===== src/rtl/ctrl_flow_seq_pkg.sv =====
// Shared types and constants for the control-flow frame sequencer.
package ctrl_flow_seq_pkg;

    // Decoded control instruction
    typedef enum logic [3:0] {
        OP_BLOCK  = 4'd0,
        OP_LOOP   = 4'd1,
        OP_IF     = 4'd2,
        OP_ELSE   = 4'd3,
        OP_END    = 4'd4,
        OP_BR     = 4'd5,
        OP_BR_IF  = 4'd6,
        OP_CALL   = 4'd7,
        OP_RETURN = 4'd8
    } op_e;

    typedef enum logic [1:0] {
        StIdle,
        StExec,
        StUnwind,
        StTarget
    } seq_state_e;

    // Frame type field encodings
    localparam logic [1:0] FT_BLOCK = 2'b00;
    localparam logic [1:0] FT_CALL  = 2'b01;
    localparam logic [1:0] FT_IF    = 2'b10;
    localparam logic [1:0] FT_LOOP  = 2'b11;

    // Frame word layout, LSB first: addr, sp_tag, ret_num, type[1:0]
    localparam int unsigned FRAME_ADDR_LSB = 0;

    function automatic int unsigned frame_sp_lsb(int unsigned pc_w);
        return pc_w;
    endfunction

    function automatic int unsigned frame_ret_bit(int unsigned st_w, int unsigned pc_w);
        return pc_w + st_w;
    endfunction

    function automatic int unsigned frame_type_lsb(int unsigned st_w, int unsigned pc_w);
        return pc_w + st_w + 1;
    endfunction

endpackage


===== src/rtl/ctrl_flow_seq_frame_pack.sv =====
// Combinational pack of a new frame word and unpack of the current top frame.
module ctrl_frame_pack
    import ctrl_flow_seq_pkg::*;
#(
    parameter int unsigned ST_W    = 6,
    parameter int unsigned PC_W    = 21,
    parameter int unsigned FRAME_W = 3 + ST_W + PC_W
) (
    input  logic [1:0]         pk_type,
    input  logic               pk_ret_num,
    input  logic [ST_W-1:0]    pk_sp,
    input  logic [PC_W-1:0]    pk_addr,
    output logic [FRAME_W-1:0] pk_frame,
    input  logic [FRAME_W-1:0] up_frame,
    output logic [1:0]         up_type,
    output logic               up_ret_num,
    output logic [ST_W-1:0]    up_sp,
    output logic [PC_W-1:0]    up_addr
);

    localparam int unsigned SP_LSB   = frame_sp_lsb(PC_W);
    localparam int unsigned RET_BIT  = frame_ret_bit(ST_W, PC_W);
    localparam int unsigned TYPE_LSB = frame_type_lsb(ST_W, PC_W);

    // Assemble the frame to push
    always_comb begin
        pk_frame                         = '0;
        pk_frame[FRAME_ADDR_LSB +: PC_W] = pk_addr;
        pk_frame[SP_LSB +: ST_W]         = pk_sp;
        pk_frame[RET_BIT]                = pk_ret_num;
        pk_frame[TYPE_LSB +: 2]          = pk_type;
    end

    // Split the top-of-stack frame into fields
    always_comb begin
        up_addr    = up_frame[FRAME_ADDR_LSB +: PC_W];
        up_sp      = up_frame[SP_LSB +: ST_W];
        up_ret_num = up_frame[RET_BIT];
        up_type    = up_frame[TYPE_LSB +: 2];
    end

endmodule


===== src/rtl/ctrl_flow_seq.sv =====
// Control-flow sequencer: turns decoded control ops into frame stack strobes,
// multi-cycle br unwinding, PC redirects and value-stack-pointer restores.
module ctrl_flow_seq
    import ctrl_flow_seq_pkg::*;
#(
    parameter int unsigned ST_W    = 6,
    parameter int unsigned PC_W    = 21,
    parameter int unsigned DEPTH_W = 6,
    parameter int unsigned FRAME_W = 3 + ST_W + PC_W
) (
    input  logic               clk,
    input  logic               rst_n,
    input  logic               in_vld,
    output logic               in_rdy,
    input  op_e                in_op,
    input  logic [DEPTH_W-1:0] in_depth,
    input  logic               in_cond,
    input  logic               in_ret_num,
    input  logic [PC_W-1:0]    in_pc,
    input  logic [PC_W-1:0]    in_target,
    input  logic [ST_W-1:0]    in_sp,
    output logic               cs_shift_vld,
    output logic               cs_push,
    output logic               cs_pop,
    output logic               cs_retu,
    output logic               cs_call,
    output logic [FRAME_W-1:0] cs_push_data,
    input  logic [FRAME_W-1:0] cs_top_data,
    output logic               redir_vld,
    output logic [PC_W-1:0]    redir_pc,
    output logic               sp_vld,
    output logic [ST_W-1:0]    sp_restore,
    output logic               halt,
    output logic               err
);

    localparam int unsigned OCC_W      = DEPTH_W + 1;
    localparam int unsigned NUM_FRAMES = 2 ** DEPTH_W;
    localparam logic [OCC_W-1:0] OCC_FULL = {1'b1, {DEPTH_W{1'b0}}};
    localparam logic [OCC_W-1:0] OCC_ONE  = OCC_W'(1);

    seq_state_e             state_q;
    logic                   armed_q;
    logic [OCC_W-1:0]       occ_q;
    logic [DEPTH_W-1:0]     unwind_q;
    // One bit per stack slot: slot holds a function (call) frame
    logic [NUM_FRAMES-1:0]  call_map_q;
    op_e                    op_q;
    logic                   cond_q;
    logic                   ret_num_q;
    logic [PC_W-1:0]        pc_q;
    logic [PC_W-1:0]        target_q;
    logic [ST_W-1:0]        sp_q;

    logic                   is_push_op;
    logic                   is_label_op;
    logic                   is_branch;
    logic                   bad_op;
    logic [DEPTH_W-1:0]     depth_eff;
    logic                   has_func;
    logic [DEPTH_W-1:0]     func_idx;
    logic [1:0]             pk_type;
    logic [PC_W-1:0]        pk_addr;
    logic [1:0]             top_type;
    logic                   top_ret_num;
    logic [ST_W-1:0]        top_sp;
    logic [PC_W-1:0]        top_addr;
    logic [ST_W-1:0]        top_restore;

    ctrl_frame_pack #(
        .ST_W    (ST_W),
        .PC_W    (PC_W),
        .FRAME_W (FRAME_W)
    ) u_frame_pack (
        .pk_type    (pk_type),
        .pk_ret_num (ret_num_q),
        .pk_sp      (sp_q),
        .pk_addr    (pk_addr),
        .pk_frame   (cs_push_data),
        .up_frame   (cs_top_data),
        .up_type    (top_type),
        .up_ret_num (top_ret_num),
        .up_sp      (top_sp),
        .up_addr    (top_addr)
    );

    // sp_tag + ret_num wraps at ST_W bits
    assign top_restore = top_sp + ST_W'(top_ret_num);

    // Ready only once out of reset, idle and not halted
    assign in_rdy = armed_q && (state_q == StIdle) && !halt;

    // Innermost live function frame: highest call slot below occ
    always_comb begin
        has_func = 1'b0;
        func_idx = '0;
        for (int i = 0; i < NUM_FRAMES; i++) begin
            if (call_map_q[i] && (OCC_W'(i) < occ_q)) begin
                has_func = 1'b1;
                func_idx = DEPTH_W'(i);
            end
        end
    end

    // Classify the offered instruction and detect stack violations up front
    always_comb begin
        is_push_op  = (in_op == OP_BLOCK) || (in_op == OP_LOOP) ||
                      (in_op == OP_IF)    || (in_op == OP_CALL);
        is_label_op = (in_op == OP_BR) || (in_op == OP_BR_IF) || (in_op == OP_ELSE);
        is_branch   = (in_op == OP_BR) || (in_op == OP_ELSE) || ((in_op == OP_BR_IF) && in_cond);
        // else is a br 0 out of the if frame
        depth_eff   = (in_op == OP_ELSE) ? '0 : in_depth;
        // br_if label is checked even when not taken: the label is invalid either way
        bad_op      = (is_push_op && (occ_q == OCC_FULL)) ||
                      ((in_op == OP_END) && (occ_q == '0)) ||
                      ((in_op == OP_RETURN) && !has_func) ||
                      (is_label_op && ({1'b0, depth_eff} >= occ_q));
    end

    // Frame stack strobes decode from the current state and latched op
    always_comb begin
        cs_push = 1'b0;
        cs_pop  = 1'b0;
        cs_retu = 1'b0;
        cs_call = 1'b0;
        pk_type = FT_BLOCK;
        pk_addr = target_q;
        unique case (state_q)
            StExec: begin
                unique case (op_q)
                    OP_BLOCK: begin
                        cs_push = 1'b1;
                    end
                    OP_LOOP: begin
                        cs_push = 1'b1;
                        pk_type = FT_LOOP;
                        pk_addr = pc_q;
                    end
                    OP_IF: begin
                        cs_push = 1'b1;
                        pk_type = FT_IF;
                    end
                    OP_CALL: begin
                        cs_push = 1'b1;
                        cs_call = 1'b1;
                        pk_type = FT_CALL;
                        pk_addr = pc_q;
                    end
                    OP_END:    cs_pop  = 1'b1;
                    OP_RETURN: cs_retu = 1'b1;
                    default: ;
                endcase
            end
            StUnwind: cs_pop = 1'b1;
            // Branching to a loop re-enters it, so its frame stays
            StTarget: cs_pop = (top_type != FT_LOOP);
            default: ;
        endcase
        cs_shift_vld = cs_push || cs_pop || cs_retu;
    end

    // Sequencer FSM with registered redirect/SP pulses and sticky flags
    always_ff @(posedge clk or negedge rst_n) begin
        if (!rst_n) begin
            state_q    <= StIdle;
            armed_q    <= 1'b0;
            occ_q      <= '0;
            unwind_q   <= '0;
            call_map_q <= '0;
            op_q       <= OP_BLOCK;
            cond_q     <= 1'b0;
            ret_num_q  <= 1'b0;
            pc_q       <= '0;
            target_q   <= '0;
            sp_q       <= '0;
            redir_vld  <= 1'b0;
            redir_pc   <= '0;
            sp_vld     <= 1'b0;
            sp_restore <= '0;
            halt       <= 1'b0;
            err        <= 1'b0;
        end else begin
            armed_q   <= 1'b1;
            redir_vld <= 1'b0;
            sp_vld    <= 1'b0;
            unique case (state_q)
                StIdle: begin
                    if (in_vld && in_rdy) begin
                        op_q      <= in_op;
                        cond_q    <= in_cond;
                        ret_num_q <= in_ret_num;
                        pc_q      <= in_pc;
                        target_q  <= in_target;
                        sp_q      <= in_sp;
                        if (bad_op) begin
                            err <= 1'b1;
                        end else if (is_branch) begin
                            unwind_q <= depth_eff;
                            state_q  <= (depth_eff != '0) ? StUnwind : StTarget;
                        end else begin
                            state_q <= StExec;
                        end
                    end
                end
                StExec: begin
                    state_q <= StIdle;
                    unique case (op_q)
                        OP_BLOCK, OP_LOOP, OP_IF, OP_CALL: begin
                            call_map_q[occ_q[DEPTH_W-1:0]] <= (op_q == OP_CALL);
                            occ_q <= occ_q + 1'b1;
                            if ((op_q == OP_CALL) || ((op_q == OP_IF) && !cond_q)) begin
                                redir_vld <= 1'b1;
                                redir_pc  <= target_q;
                            end
                        end
                        OP_END: begin
                            occ_q <= occ_q - 1'b1;
                            // Closing a function body behaves like return
                            if (top_type == FT_CALL) begin
                                redir_vld  <= 1'b1;
                                redir_pc   <= top_addr;
                                sp_vld     <= 1'b1;
                                sp_restore <= top_restore;
                                if (occ_q == OCC_ONE) begin
                                    halt <= 1'b1;
                                end
                            end
                        end
                        OP_RETURN: begin
                            occ_q      <= {1'b0, func_idx};
                            redir_vld  <= 1'b1;
                            redir_pc   <= top_addr;
                            sp_vld     <= 1'b1;
                            sp_restore <= top_restore;
                            if (func_idx == '0) begin
                                halt <= 1'b1;
                            end
                        end
                        default: ;
                    endcase
                end
                StUnwind: begin
                    occ_q    <= occ_q - 1'b1;
                    unwind_q <= unwind_q - 1'b1;
                    if (unwind_q == DEPTH_W'(1)) begin
                        state_q <= StTarget;
                    end
                end
                StTarget: begin
                    if (top_type != FT_LOOP) begin
                        occ_q <= occ_q - 1'b1;
                    end
                    redir_vld  <= 1'b1;
                    redir_pc   <= top_addr;
                    sp_vld     <= 1'b1;
                    sp_restore <= top_restore;
                    state_q    <= StIdle;
                end
                default: state_q <= StIdle;
            endcase
        end
    end

endmodule


===== config.mk =====
export PLATFORM = ihp-sg13g2
export DESIGN_NAME = ctrl_flow_seq
export DESIGN_NICKNAME = d
export VERILOG_FILES = /design/src/rtl/ctrl_flow_seq_pkg.sv /design/src/rtl/ctrl_flow_seq_frame_pack.sv /design/src/rtl/ctrl_flow_seq.sv
export SDC_FILE = /design/constraint.sdc
export NUM_CORES = 1
export LEC_CHECK = 0
export BUFFER_PORTS_ARGS = -buffer_cell sg13g2_buf_1
export CAP_MARGIN = 10
export CORE_MARGIN = 24
export CORE_UTILIZATION = 40
export DETAILED_ROUTE_END_ITERATION = 7
export PLACE_DENSITY = 0.71
export SYNTH_ARGS = -nofsm -noshare
export SYNTH_HDL_FRONTEND = slang
export SYNTH_SLANG_ARGS = --single-unit
export TNS_END_PERCENT = 10

===== constraint.sdc =====
create_clock -name clk -period 1.53 [get_ports clk]
set_input_delay 0.0765 -clock clk [delete_from_list [all_inputs] [get_ports clk]]
set_output_delay 0.0765 -clock clk [all_outputs]
set_load 0.02 [all_outputs]

Word level (Yosys, flattened, before mapping)
Index checks and enable logic that the tools add are counted.

Add/sub/neg operators: 4. Equality and inequality tests: 33. Reduce and logical (&&, ||, !) cells: 112. Muxes and demuxes: 173. Magnitude comparators: 67.

Operators with widths (number): two-way mux 6 bit (67); less-than comparator 6 x 7 -> 1 bit (first input constant) (32); less-than comparator 5 x 7 -> 1 bit (first input constant) (16); two-way mux 21 bit (4); two-way mux 1 bit (79); logical AND 1 bit (74); bitwise mux 64 bit (1); case mux 21 bit (3 select lines) (1); less-than comparator 4 x 7 -> 1 bit (first input constant) (8); case mux 21 bit (2 select lines) (1); case mux 7 bit (3 select lines) (2); case mux 6 bit (2 select lines) (3); less-than comparator 3 x 7 -> 1 bit (first input constant) (4); == test 4 x 3 -> 1 bit (second input constant) (6); inequality test 2 bit (second input constant) (8); less-than comparator 1 x 7 -> 1 bit (first input constant) (2); less-than comparator 2 x 7 -> 1 bit (first input constant) (2); logical OR 1 bit (13); == test 4 x 2 -> 1 bit (second input constant) (3); case mux 2 bit (3 select lines) (2); AND reduction 3 bit (4); two-way mux 2 bit (5); inequality test 3 bit (second input constant) (3); == test 4 x 1 -> 1 bit (second input constant) (2); 32 further kinds (47).

Flip-flop bits (word level): 165. Logic and storage cells: 406. Input bits: 93.

Logic depth before layout (Yosys ltp)
Gate-level depths: netlist of run 1.

Depth after elaboration: 73. Gate-level depth with buffers: 13.

Hierarchy
From an unflattened synthesis of run 1, not the netlist that was laid out.

Cell total of the unflattened synthesis: 1196. Area, all modules: 19097.6 um^2.

Modules (own cells, without submodules): ctrl_flow_seq (cells an instance 1136, instances 1, area each 18662.1 um^2); ctrl_frame_pack (cells an instance 60, instances 1, area each 435.5 um^2).

Worst setup path after synthesis of run 1
OpenSTA, ideal clock, no wires.

Path kind: register to register. From: reg state_q[0]. To: reg unwind_q[5]. Library setup time: 0.122 ns. Stages on the path, launching flop included: 10. Data arrival time: 1.509 ns. Setup slack: -0.101 ns. Period minus slack after synthesis: 1.631 ns. Buffers on the path: 3. Cell sequence: dfrbpq_1 buf_1 nor4_1 and2_1 buf_1 and3_1 a21oi_1 buf_4 a21o_1 a21oi_1.

Longest elaborated chain between the ends: 6. Elaborated cells on any way between the ends: 11. Classes of those cells: eq/ne: 4; mux: 1; reduce/logical: 6.

RTL lines: start: declaration (line ctrl_flow_seq.sv:42) `seq_state_e state_q;`; start signal: assignment (line ctrl_flow_seq.sv:165) `state_q <= StIdle;`; start signal: assignment (line ctrl_flow_seq.sv:199) `state_q <= (depth_eff != '0) ? StUnwind : StTarget;`; start signal: assignment (line ctrl_flow_seq.sv:201) `state_q <= StExec;`; zero test 2 bit (line ctrl_flow_seq.sv:91) `assign in_rdy = armed_q && (state_q == StIdle) && !halt;`; logical AND 1 bit (2 in a row) (line ctrl_flow_seq.sv:91); named net in_rdy (line ctrl_flow_seq.sv:14) `output logic in_rdy,`; logical AND 1 bit (line ctrl_flow_seq.sv:188) `if (in_vld && in_rdy) begin`; inequality test 2 x 1 -> 1 bit (no line); AND reduction 4 bit (no line); end signal: assignment (line ctrl_flow_seq.sv:198) `unwind_q <= depth_eff;`; end signal: assignment (line ctrl_flow_seq.sv:244) `unwind_q <= unwind_q - 1'b1;`; end: declaration (line ctrl_flow_seq.sv:45) `logic [DEPTH_W-1:0] unwind_q;`.

The timed path passes the listed nets, and every way through them passes these cells. A chain may end at the register's enable or synchronous reset.

Worst setup path in the final report of run 1
From: reg occ_q[0]. To: reg halt.

Longest elaborated chain between the ends: 68. Elaborated cells on any way between the ends: 194. Classes of those cells: order compare: 63; eq/ne: 3; mux: 63; reduce/logical: 65.

RTL lines: start: declaration (line ctrl_flow_seq.sv:44) `logic [OCC_W-1:0] occ_q;`; start signal: assignment (line ctrl_flow_seq.sv:210) `occ_q <= occ_q + 1'b1;`; start signal: assignment (line ctrl_flow_seq.sv:217) `occ_q <= occ_q - 1'b1;`; start signal: assignment (line ctrl_flow_seq.sv:230) `occ_q <= {1'b0, func_idx};`; less-than comparator 1 x 7 -> 1 bit (line ctrl_flow_seq.sv:98) `if (call_map_q[i] && (OCC_W'(i) < occ_q)) begin`; logical AND 1 bit (line ctrl_flow_seq.sv:98); two-way mux 1 bit (line ctrl_flow_seq.sv:98); two-way mux 6 bit (62 in a row) (line ctrl_flow_seq.sv:98); zero test 6 bit (line ctrl_flow_seq.sv:235) `if (func_idx == '0) begin`; inequality test 2 bit (no line); AND reduction 5 bit (no line) *; end signal: assignment (line ctrl_flow_seq.sv:180) `halt <= 1'b0;`; end signal: assignment (line ctrl_flow_seq.sv:225) `halt <= 1'b1;`; end signal: assignment (line ctrl_flow_seq.sv:236) `halt <= 1'b1;`; end: declaration (line ctrl_flow_seq.sv:33) `output logic halt,`.

Mark *: on every way between the ends. The rest lies on a longest branch, timed or not.

==> flow_metrics.tcl, run 1 <==
set metrics [dict create \
    grt_pass1_vias 11300 \
    hold_viol_final 0 \
    path_clk_slew_ns 0.03 \
    synth.most_common_cell "mux2_1" \
    fp.dieArea_mm2 0.0699 \
    ctsRootBufferMaster "buf_8" \
    placedCellCount 1586 \
    die_h_um 264 \
    crit_path_frequent_cell "o21ai_1" \
    holdWs_ns 0.0467 \
    first_pass_iters 5 \
    gp_congestion 0.619 \
    p_per_area_mw_per_mm2 841 \
    drv_fanout 1 \
    leakage_nw 1450 \
    tightest_slew_ns 0.296 \
    std_cell_rows 56 \
    rsz0062_at_grt "yes" \
    highest_layer "Metal5" \
    num_io_pins 160 \
    start_util_pct 41.0 \
    syn_inst 1147 \
    yosysTopAreaCellShare_pct 43.2 \
    instances_no_fill 1794 \
    required_ns 1.76 \
    synth_cell_type_count 38 \
    drive_above_1_share_pct 14.8 \
    grt_pass1_wl_um 84900 \
    grt_overflow 0 \
    drtIter0Drc 1085 \
    yosysSeqAreaShare_pct 43.2 \
    cts_buffers 49 \
    fmax_mhz 495 \
    slew_violations 0 \
    ys_ff_latch 165 \
    skew_ns 0.0139 \
    hpwl_um 39700 \
    synth_area_leaders "dfrbpq_1 (43%), mux2_1 (17%), o21ai_1 (4.7%)" \
    fin_util_pct 57.7 \
    crit_slowest_cell "dfrbpq_2" \
    track_usage_pct 10.6 \
    synth_top_area_cell "dfrbpq_1" \
    syn_area_mm2 0.0187 \
    taps 0 \
    clkLatencyLatePin_ns 0.38 \
    route.metal3.wl_um 25600 \
    vias 12000 \
    syn-mean-instance-area_um2 16.3 \
    metal4_wirelength_um 5450 \
    peakVddDrop_uv 15700 \
    crit_type "register to register" \
    clock_path_buffers 3 \
    insertedDiodeCount 0 \
    violations "fanout limit, setup timing" \
    hold_path.class "input pin to register" \
    path_max_fanout 5 \
    synth_fp_nets 1240 \
    layout.nets 1884 \
    clock-sinks 165 \
    crit_path_end_kind "register" \
    grt_start_max_net_pins 17 \
    timing.final.ws_setup_ns -0.491 \
    cp-start-kind "register" \
    crit_path_max_incr_delay_ns 0.21 \
    drc 0 \
    totalNegativeSetupSlack_ns -5.04 \
    period_needed_ns 2.02 \
    max-cap-violations 0 \
    p_total_mw 22.2 \
    yosysWarnings 1 \
    grt_antenna_before_repair 0 \
    cts_max_level 5 \
    cts_tree "done" \
    maxSlewHeadroom_pct 88.2 \
    status "finished, violations left" \
    arrival_ns 2.25 \
    synthToLayoutAreaGrowth_pct 40.8 \
    die_x_um 264 \
    viasPerCell 6.67 \
    r2r_setup_slack_ns -0.49 \
    ant_nets 0 \
    finalSetupViolCount 33 \
    synth_common_cells "mux2_1 (176), dfrbpq_1 (165), nor2_1 (116), o21ai_1 (97), nand2_1 (85)" \
    wl_per_cell_um 33.3 \
    wl_um 59700 \
    metal2_length_um 28600 \
    min_period_over_period_pct 132 \
    portBuffers 159 \
    core_mm2 0.0457 \
    dominantRegCellSynth "dfrbpq_1" \
    path_cells "buf_1, buf_8, nor3_2, buf_2, nand3_1, a22oi_1, o21ai_1, buf_1, nor3_2, o21ai_1, nor4_2, nand4_1, o21ai_1" \
]
[report_power, final]
| group | internal (mW) | switching, mW |
|---|---|---|
| clock | 3.11 | 1.59 |
| combinational | 4.22 | 4.80 |
| sequential | 7.70 | 0.753 |
[per-stage QoR]
| step | cell area [um2] | setup slack [ns] |
|---|---|---|
| global route | 26400 | -0.593 |
| CTS | 25800 | -0.272 |
| floorplan | 18700 | -0.0450 |
| global placement | 22200 | -0.354 |
| finish | 26400 | -0.491 |
| detailed placement | 22200 | -0.433 |
[what timing repair did]
item,in CTS,in global routing
hold buffers,89,1
gates resized for setup,79,57
pin swaps,47,45
cloned,0,0
endpoints found under the hold margin,82,1
setup buffers,40,26
setup endpoints to repair,76,117
[worst paths after layout]
path | startpoint | depth (start not counted) | to
hold / removal | cs_top_data[9] | 3 | redir_pc[9]
setup reg to reg | occ_q[0] | 13 | halt
hold reg to reg | err | 2 | err
max in group asynchronous | rst_n | 5 | pc_q[20]
setup / recovery | occ_q[0] | 13 | halt
min in group asynchronous | rst_n | 2 | call_map_q[18]
[metal layers]
metal   vias to the layer above  GRT usage (%)
Metal1                     5481              -
Metal2                     5708           26.1
Metal3                      771           16.1
Metal4                       12           1.33
Metal5                        -              0
[layout by cell type, fill, tap and decap left out, drive strengths merged, types with 6 or more instances in the layout]
| cell type | Yosys | final |
|---|---|---|
| nand3b | 6 | 6 |
| dlygate4sd3 | 0 | 90 |
| nand2b | 24 | 24 |
| and2 | 22 | 22 |
| nor4 | 17 | 17 |
| a21o | 10 | 10 |
| a21oi | 62 | 62 |
| xnor2 | 6 | 6 |
| nand3 | 64 | 64 |
| nor2 | 119 | 119 |
| a22oi | 35 | 35 |
| nor3 | 26 | 26 |
| or2 | 11 | 11 |
| nand2 | 88 | 88 |
| nand4 | 13 | 13 |
| dfrbpq | 165 | 165 |
| mux2 | 176 | 176 |
| inv | 51 | 56 |
| nor2b | 15 | 15 |
| buf | 92 | 644 |
| o21ai | 97 | 97 |
| a221oi | 28 | 28 |
[area by class of cell]
cell class | count | area [um2]
Inverter | 51 | 283
Clock inverter | 5 | 27.2
Sequential cell | 165 | 8100
Clock buffer | 49 | 1500
Timing Repair Buffer | 685 | 6860
Fill cell | 2272 | 19400
Multi-Input combinational cell | 838 | 9580
Tie cell | 1 | 7.26
[state kept, by name (all words and copies together) (netlist names), 2 cells and up]
name,cells
target_q,21
sp_q,6
state_q,2
call_map_q,64
sp_restore,6
occ_q,7
pc_q,21
redir_pc,21
op_q,4
unwind_q,6
[worst max-delay path: cells and delay by family (launching register included)]
family,cells,cell delay [ns]
AO/OA/AOI/OAI,4,0.59
buffers and inverters,4,0.41
flip-flops,1,0.21
AND/OR/NAND/NOR,5,0.67
[cells by family after synthesis]
kind of cell              synth area share (%)
DFF                                       43.2
AOI/OAI and AO/OA                         12.7
buffers and inverters                     6.72
other                                   0.0388
and+or+nand+nor                           19.5
muxes                                     17.1
xor gates and xnor gates                 0.853
Note: power is estimated with default switching activity, not from simulation.
==> run 2: changes to the inputs <==
RECOVER_POWER = 100   (was unset)
REMOVE_ABC_BUFFERS = 1   (was unset)
==> flow_metrics.tcl, run 2 (synthesis gave the netlist of run 1 again) <==
set metrics [dict create \
    fill_cells 2328 \
    hpwl_um 40000 \
    slew_violations 0 \
    std_cell_rows 56 \
    clock-sinks 165 \
    crit_path_max_incr_delay_ns 0.21 \
    violations "fanout limit, setup timing" \
    drv_fanout 1 \
    arrival_ns 2.12 \
    path_clk_slew_ns 0.03 \
    path_max_fanout 7 \
    path_cells "buf_8, nand2_1, buf_8, buf_4, nor2_1, a21o_1, a221oi_1, o21ai_1, a221oi_1, o21ai_1, nand2_1, a221oi_1" \
    busiest_layer "Metal2" \
    clkLatencyLatePin_ns 0.38 \
    grtUsagemetal3_pct 17.3 \
    p_total_mw 22.7 \
    synthToLayoutAreaGrowth_pct 39.9 \
    pre_cts_slack_ns -0.397 \
    tightest_slew_ns 0.546 \
    leakage_nw 1450 \
    grtUsagemetal2_pct 25.9 \
    viasPerCell 6.69 \
    grt_start_max_net_pins 17 \
    taps 0 \
    num_io_pins 160 \
    drc 0 \
    clock_path_buffers 3 \
    min_period_over_period_pct 125 \
    fin_util_pct 57.3 \
    ant_nets 0 \
    peakVddDrop_uv 20600 \
    insertedDiodeCount 0 \
    grt_overflow 0 \
    totalNegativeSetupSlack_ns -5.11 \
    track_usage_pct 10.8 \
    crit_path_frequent_cell "a221oi_1" \
    skew_ns 0.0151 \
    grt_use_metal4_pct 0.958 \
    core_mm2 0.0457 \
    critPathTopFamily "compound AO/OA/AOI/OAI gates" \
    crit_type "register to register" \
    drive_above_1_share_pct 15.6 \
    final_cell_mix "buf_1 (431), mux2_1 (176), dfrbpq_1 (154)" \
    layout.nets 1854 \
    largest_register_ffs 64 \
    first_pass_iters 7 \
    fmax_mhz 525 \
    vias 11800 \
    hold_viol_final 0 \
    wl_um 60500 \
    required_ns 1.74 \
    cts_tree "done" \
    grt_pass1_vias 11300 \
    largest_register "call_map_q" \
    critPathBufInv 3 \
    rsz0062_at_grt "yes" \
    timing.final.ws_setup_ns -0.376 \
    max-cap-violations 0 \
    maxSlewHeadroom_pct 78.2 \
    gp_congestion 0.656 \
    wl_per_cell_um 34.3 \
    period_needed_ns 1.91 \
    holdWs_ns 0.0181 \
    portBuffers 159 \
    hold_path.class "input pin to register" \
    grt_pass1_wl_um 85800 \
    final_common_cell "buf_1" \
    grt_antenna_before_repair 0 \
    cts_buffers 49 \
    drtIter0Drc 920 \
    crit_path_end_kind "register" \
    ctsRootBufferMaster "buf_8" \
    fp.dieArea_mm2 0.0699 \
    status "finished, violations left" \
    die_h_um 264 \
    finalSetupViolCount 72 \
    crit_slowest_cell "dfrbpq_2" \
    cts_max_level 5 \
    die_x_um 264 \
    start_util_pct 41.0 \
    cp-start-kind "register" \
    p_per_area_mw_per_mm2 866 \
]
-- run 2: changes by cell type in the layout (fill, tap and decap cells not counted), sizes merged --
cell         before  now
buf             644  624
dlygate4sd3      90   80
-- run 2: power breakdown --
group          total, mW  internal (mW)  switching [mW]
Combinational       9.59           4.54            5.05
Sequential          8.44           7.69           0.745
Clock               4.65           3.11            1.54
Total               22.7           15.3            7.33
-- run 2: cell type report --
type / count / area [um2] / share of cell area [%]
inverters: 51 / 298 / 1.14
multi-input cells: 838 / 9610 / 36.7
clock inverters: 5 / 27.2 / 0.104
repair buffers: 655 / 6650 / 25.4
flip-flops and latches: 165 / 8100 / 30.9
tie cells: 1 / 7.26 / 0.0277
clock buffers: 49 / 1500 / 5.74
-- run 2: metal layers --
metal | routed length (um) | up-vias | share of wire (%)
Metal5 | 276 | - | 0.46
Metal4 | 4680 | 25 | 7.7
Metal3 | 27100 | 693 | 45
Metal2 | 28400 | 5674 | 47
Metal1 | - | 5415 | -
-- run 2: worst paths after layout --
path	endpoint	cells past startpoint	slack, ns	startpoint
max in group asynchronous	redir_pc[6]	3	0.78	rst_n
worst min register to register	err	2	0.30	err
worst max-delay path	occ_q[0]	12	-0.38	occ_q[2]
min in group asynchronous	occ_q[2]	1	0.18	rst_n
worst max register to register	occ_q[0]	12	-0.38	occ_q[2]
worst min-delay path	unwind_q[0]	5	0.02	in_depth[0]
-- run 2: metrics by stage --
step / cells / area, um2
after detailed placement: 1575 / 22100
after floorplan: 1055 / 17800
after CTS: 1745 / 25700
after global placement: 1573 / 22100
after global routing: 1764 / 26200
final: 1764 / 26200
-- run 2: worst reg2reg max path, delay by kind of cell, from the launching register on --
family | cells | stage delay [ns]
DFF | 1 | 0.21
buffers and inverters | 3 | 0.32
and+or+nand+nor | 3 | 0.37
AOI/OAI and AO/OA | 6 | 0.84
-- run 2: timing repair --
action	4_1_cts	5_1_grt
setup buffers	36	27
setup endpoints to repair	74	131
gates resized for setup	97	84
hold endpoints to repair	79	0
hold buffers	80	0
pin swaps	66	50
==> run 3: changes to the inputs <==
==> constraint.sdc (replaced) <==
create_clock -name clk -period 1.53 [get_ports clk]
set_input_delay 0.0765 -clock clk [delete_from_list [all_inputs] [get_ports clk]]
set_output_delay 0.0765 -clock clk [all_outputs]
set_load 0.05 [all_outputs]
==> flow_metrics.tcl, run 3 (synthesis gave the netlist of run 1 again) <==
set metrics [dict create \
    min_period_over_period_pct 125 \
    cts_tree "done" \
    first_pass_iters 5 \
    ctsRootBufferMaster "buf_8" \
    arrival_ns 2.15 \
    final_cell_mix "buf_1 (422), mux2_1 (173), dfrbpq_1 (152)" \
    fp.dieArea_mm2 0.0699 \
    path_max_fanout 5 \
    start_util_pct 41.0 \
    ff_latch_area_mm2 0.00811 \
    p_total_mw 23.2 \
    grt_pass1_wl_um 84100 \
    core_mm2 0.0457 \
    ant_nets 0 \
    placedCellCount 1575 \
    hold_viol_final 0 \
    final_common_cell "buf_1" \
    largest_register "call_map_q" \
    std_cell_rows 56 \
    pre_cts_slack_ns -0.378 \
    fin_util_pct 56.9 \
    skew_ns 0.0168 \
    drive_above_1_share_pct 15.1 \
    max-cap-violations 0 \
    crit_path_end_kind "register" \
    grt_overflow 0 \
    path_clk_slew_ns 0.03 \
    slew_violations 0 \
    hold_path.class "input pin to register" \
    rsz0062_at_grt "yes" \
    die_h_um 264 \
    clock_path_buffers 3 \
    multi_input_area_mm2 0.00956 \
    cts_max_level 5 \
    required_ns 1.77 \
    peakVddDrop_uv 14800 \
    final_area_mm2 0.0260 \
    portBuffers 159 \
    violations "fanout limit, setup timing" \
    p_per_area_mw_per_mm2 892 \
    die_x_um 264 \
    hpwl_um 40100 \
    grt_antenna_before_repair 0 \
    holdWs_ns 0.0241 \
    dpl-instance-area_mm2 0.0224 \
    taps 0 \
    finalSetupViolCount 27 \
    wl_per_cell_um 32.9 \
    leakage_nw 1460 \
    drc 0 \
    timing.final.ws_setup_ns -0.376 \
    largest_register_ffs 64 \
    wl_um 57600 \
    cp-start-kind "register" \
    grt_start_max_net_pins 17 \
    gp_congestion 0.653 \
    status "finished, violations left" \
    vias 11500 \
    fmax_mhz 525 \
    clock-sinks 165 \
    drv_fanout 1 \
    num_io_pins 160 \
    cts_buffers 49 \
    viasPerCell 6.54 \
    tightest_slew_ns 0.461 \
    maxSlewHeadroom_pct 81.6 \
    period_needed_ns 1.91 \
    layout.nets 1842 \
    drtIter0Drc 919 \
    clkLatencyLatePin_ns 0.38 \
    grt_pass1_vias 11300 \
    instances_no_fill 1752 \
    fill_cells 2295 \
    track_usage_pct 10.5 \
    insertedDiodeCount 0 \
    crit_type "register to register" \
    synthToLayoutAreaGrowth_pct 38.9 \
    totalNegativeSetupSlack_ns -4.23 \
]
run 3: cell count changes in the layout (fill, tap and decap cells not counted), moves of 3 or more:
cell | previous run | this run
nand2_1 | 69 | 73
mux2_2 | 0 | 3
nand2_2 | 19 | 15
mux2_1 | 176 | 173
a21oi_2 | 13 | 10
buf_2 | 71 | 68
a21oi_1 | 49 | 52
buf_1 | 431 | 422
run 3: area by class of cell:
type	count	area share (%)
inverters	51	1.09
flip-flops and latches	165	31.2
repair buffers	643	25.1
tie cells	1	0.0279
clock buffers	49	5.78
multi-input cells	838	36.8
clock inverters	5	0.105
run 3: where the power goes:
group | internal, mW | switching, mW
combinational | 4.39 | 5.71
sequential | 7.70 | 0.703
clock | 3.11 | 1.59
run 3: timing repair:
action	4_1_cts	5_1_grt
gates cloned	0	0
pin swaps	45	43
hold buffers	81	1
setup buffers	24	19
resized for setup	48	63
endpoints found under the hold margin	79	1
endpoints found under the setup margin	93	113
run 3: final timing paths:
| check | from | end | slack [ns] | cells after the start |
|---|---|---|---|---|
| min reg2reg | err | err | 0.30 | 2 |
| min in group asynchronous | rst_n | occ_q[6] | 0.28 | 2 |
| min | cs_top_data[6] | redir_pc[6] | 0.02 | 3 |
| max in group asynchronous | rst_n | call_map_q[27] | 0.61 | 4 |
| max reg2reg | occ_q[6] | halt | -0.38 | 13 |
| max | occ_q[6] | halt | -0.38 | 13 |
run 3: routing by layer:
metal   up-vias  routed length (um)  share of wire [%]  GRT usage [%]
Metal4        6                4080                7.1          0.653
Metal5        -                  15              0.026              0
Metal1     5398                   -                  -              -
Metal3      619               26800                 47           17.4
Metal2     5427               26700                 46           24.7
run 3: worst max-delay path, cell delays in order, from the launching register on:
cell      delay [ns]
dfrbpq_2        0.22
buf_8           0.10
nor2_2          0.12
buf_8           0.11
nand3_1         0.11
a22oi_1         0.13
buf_2           0.13
buf_1           0.09
nand2_2         0.05
o21ai_1         0.13
o21ai_1         0.11
a221oi_1        0.21
nand4_1         0.15
o21ai_1         0.11
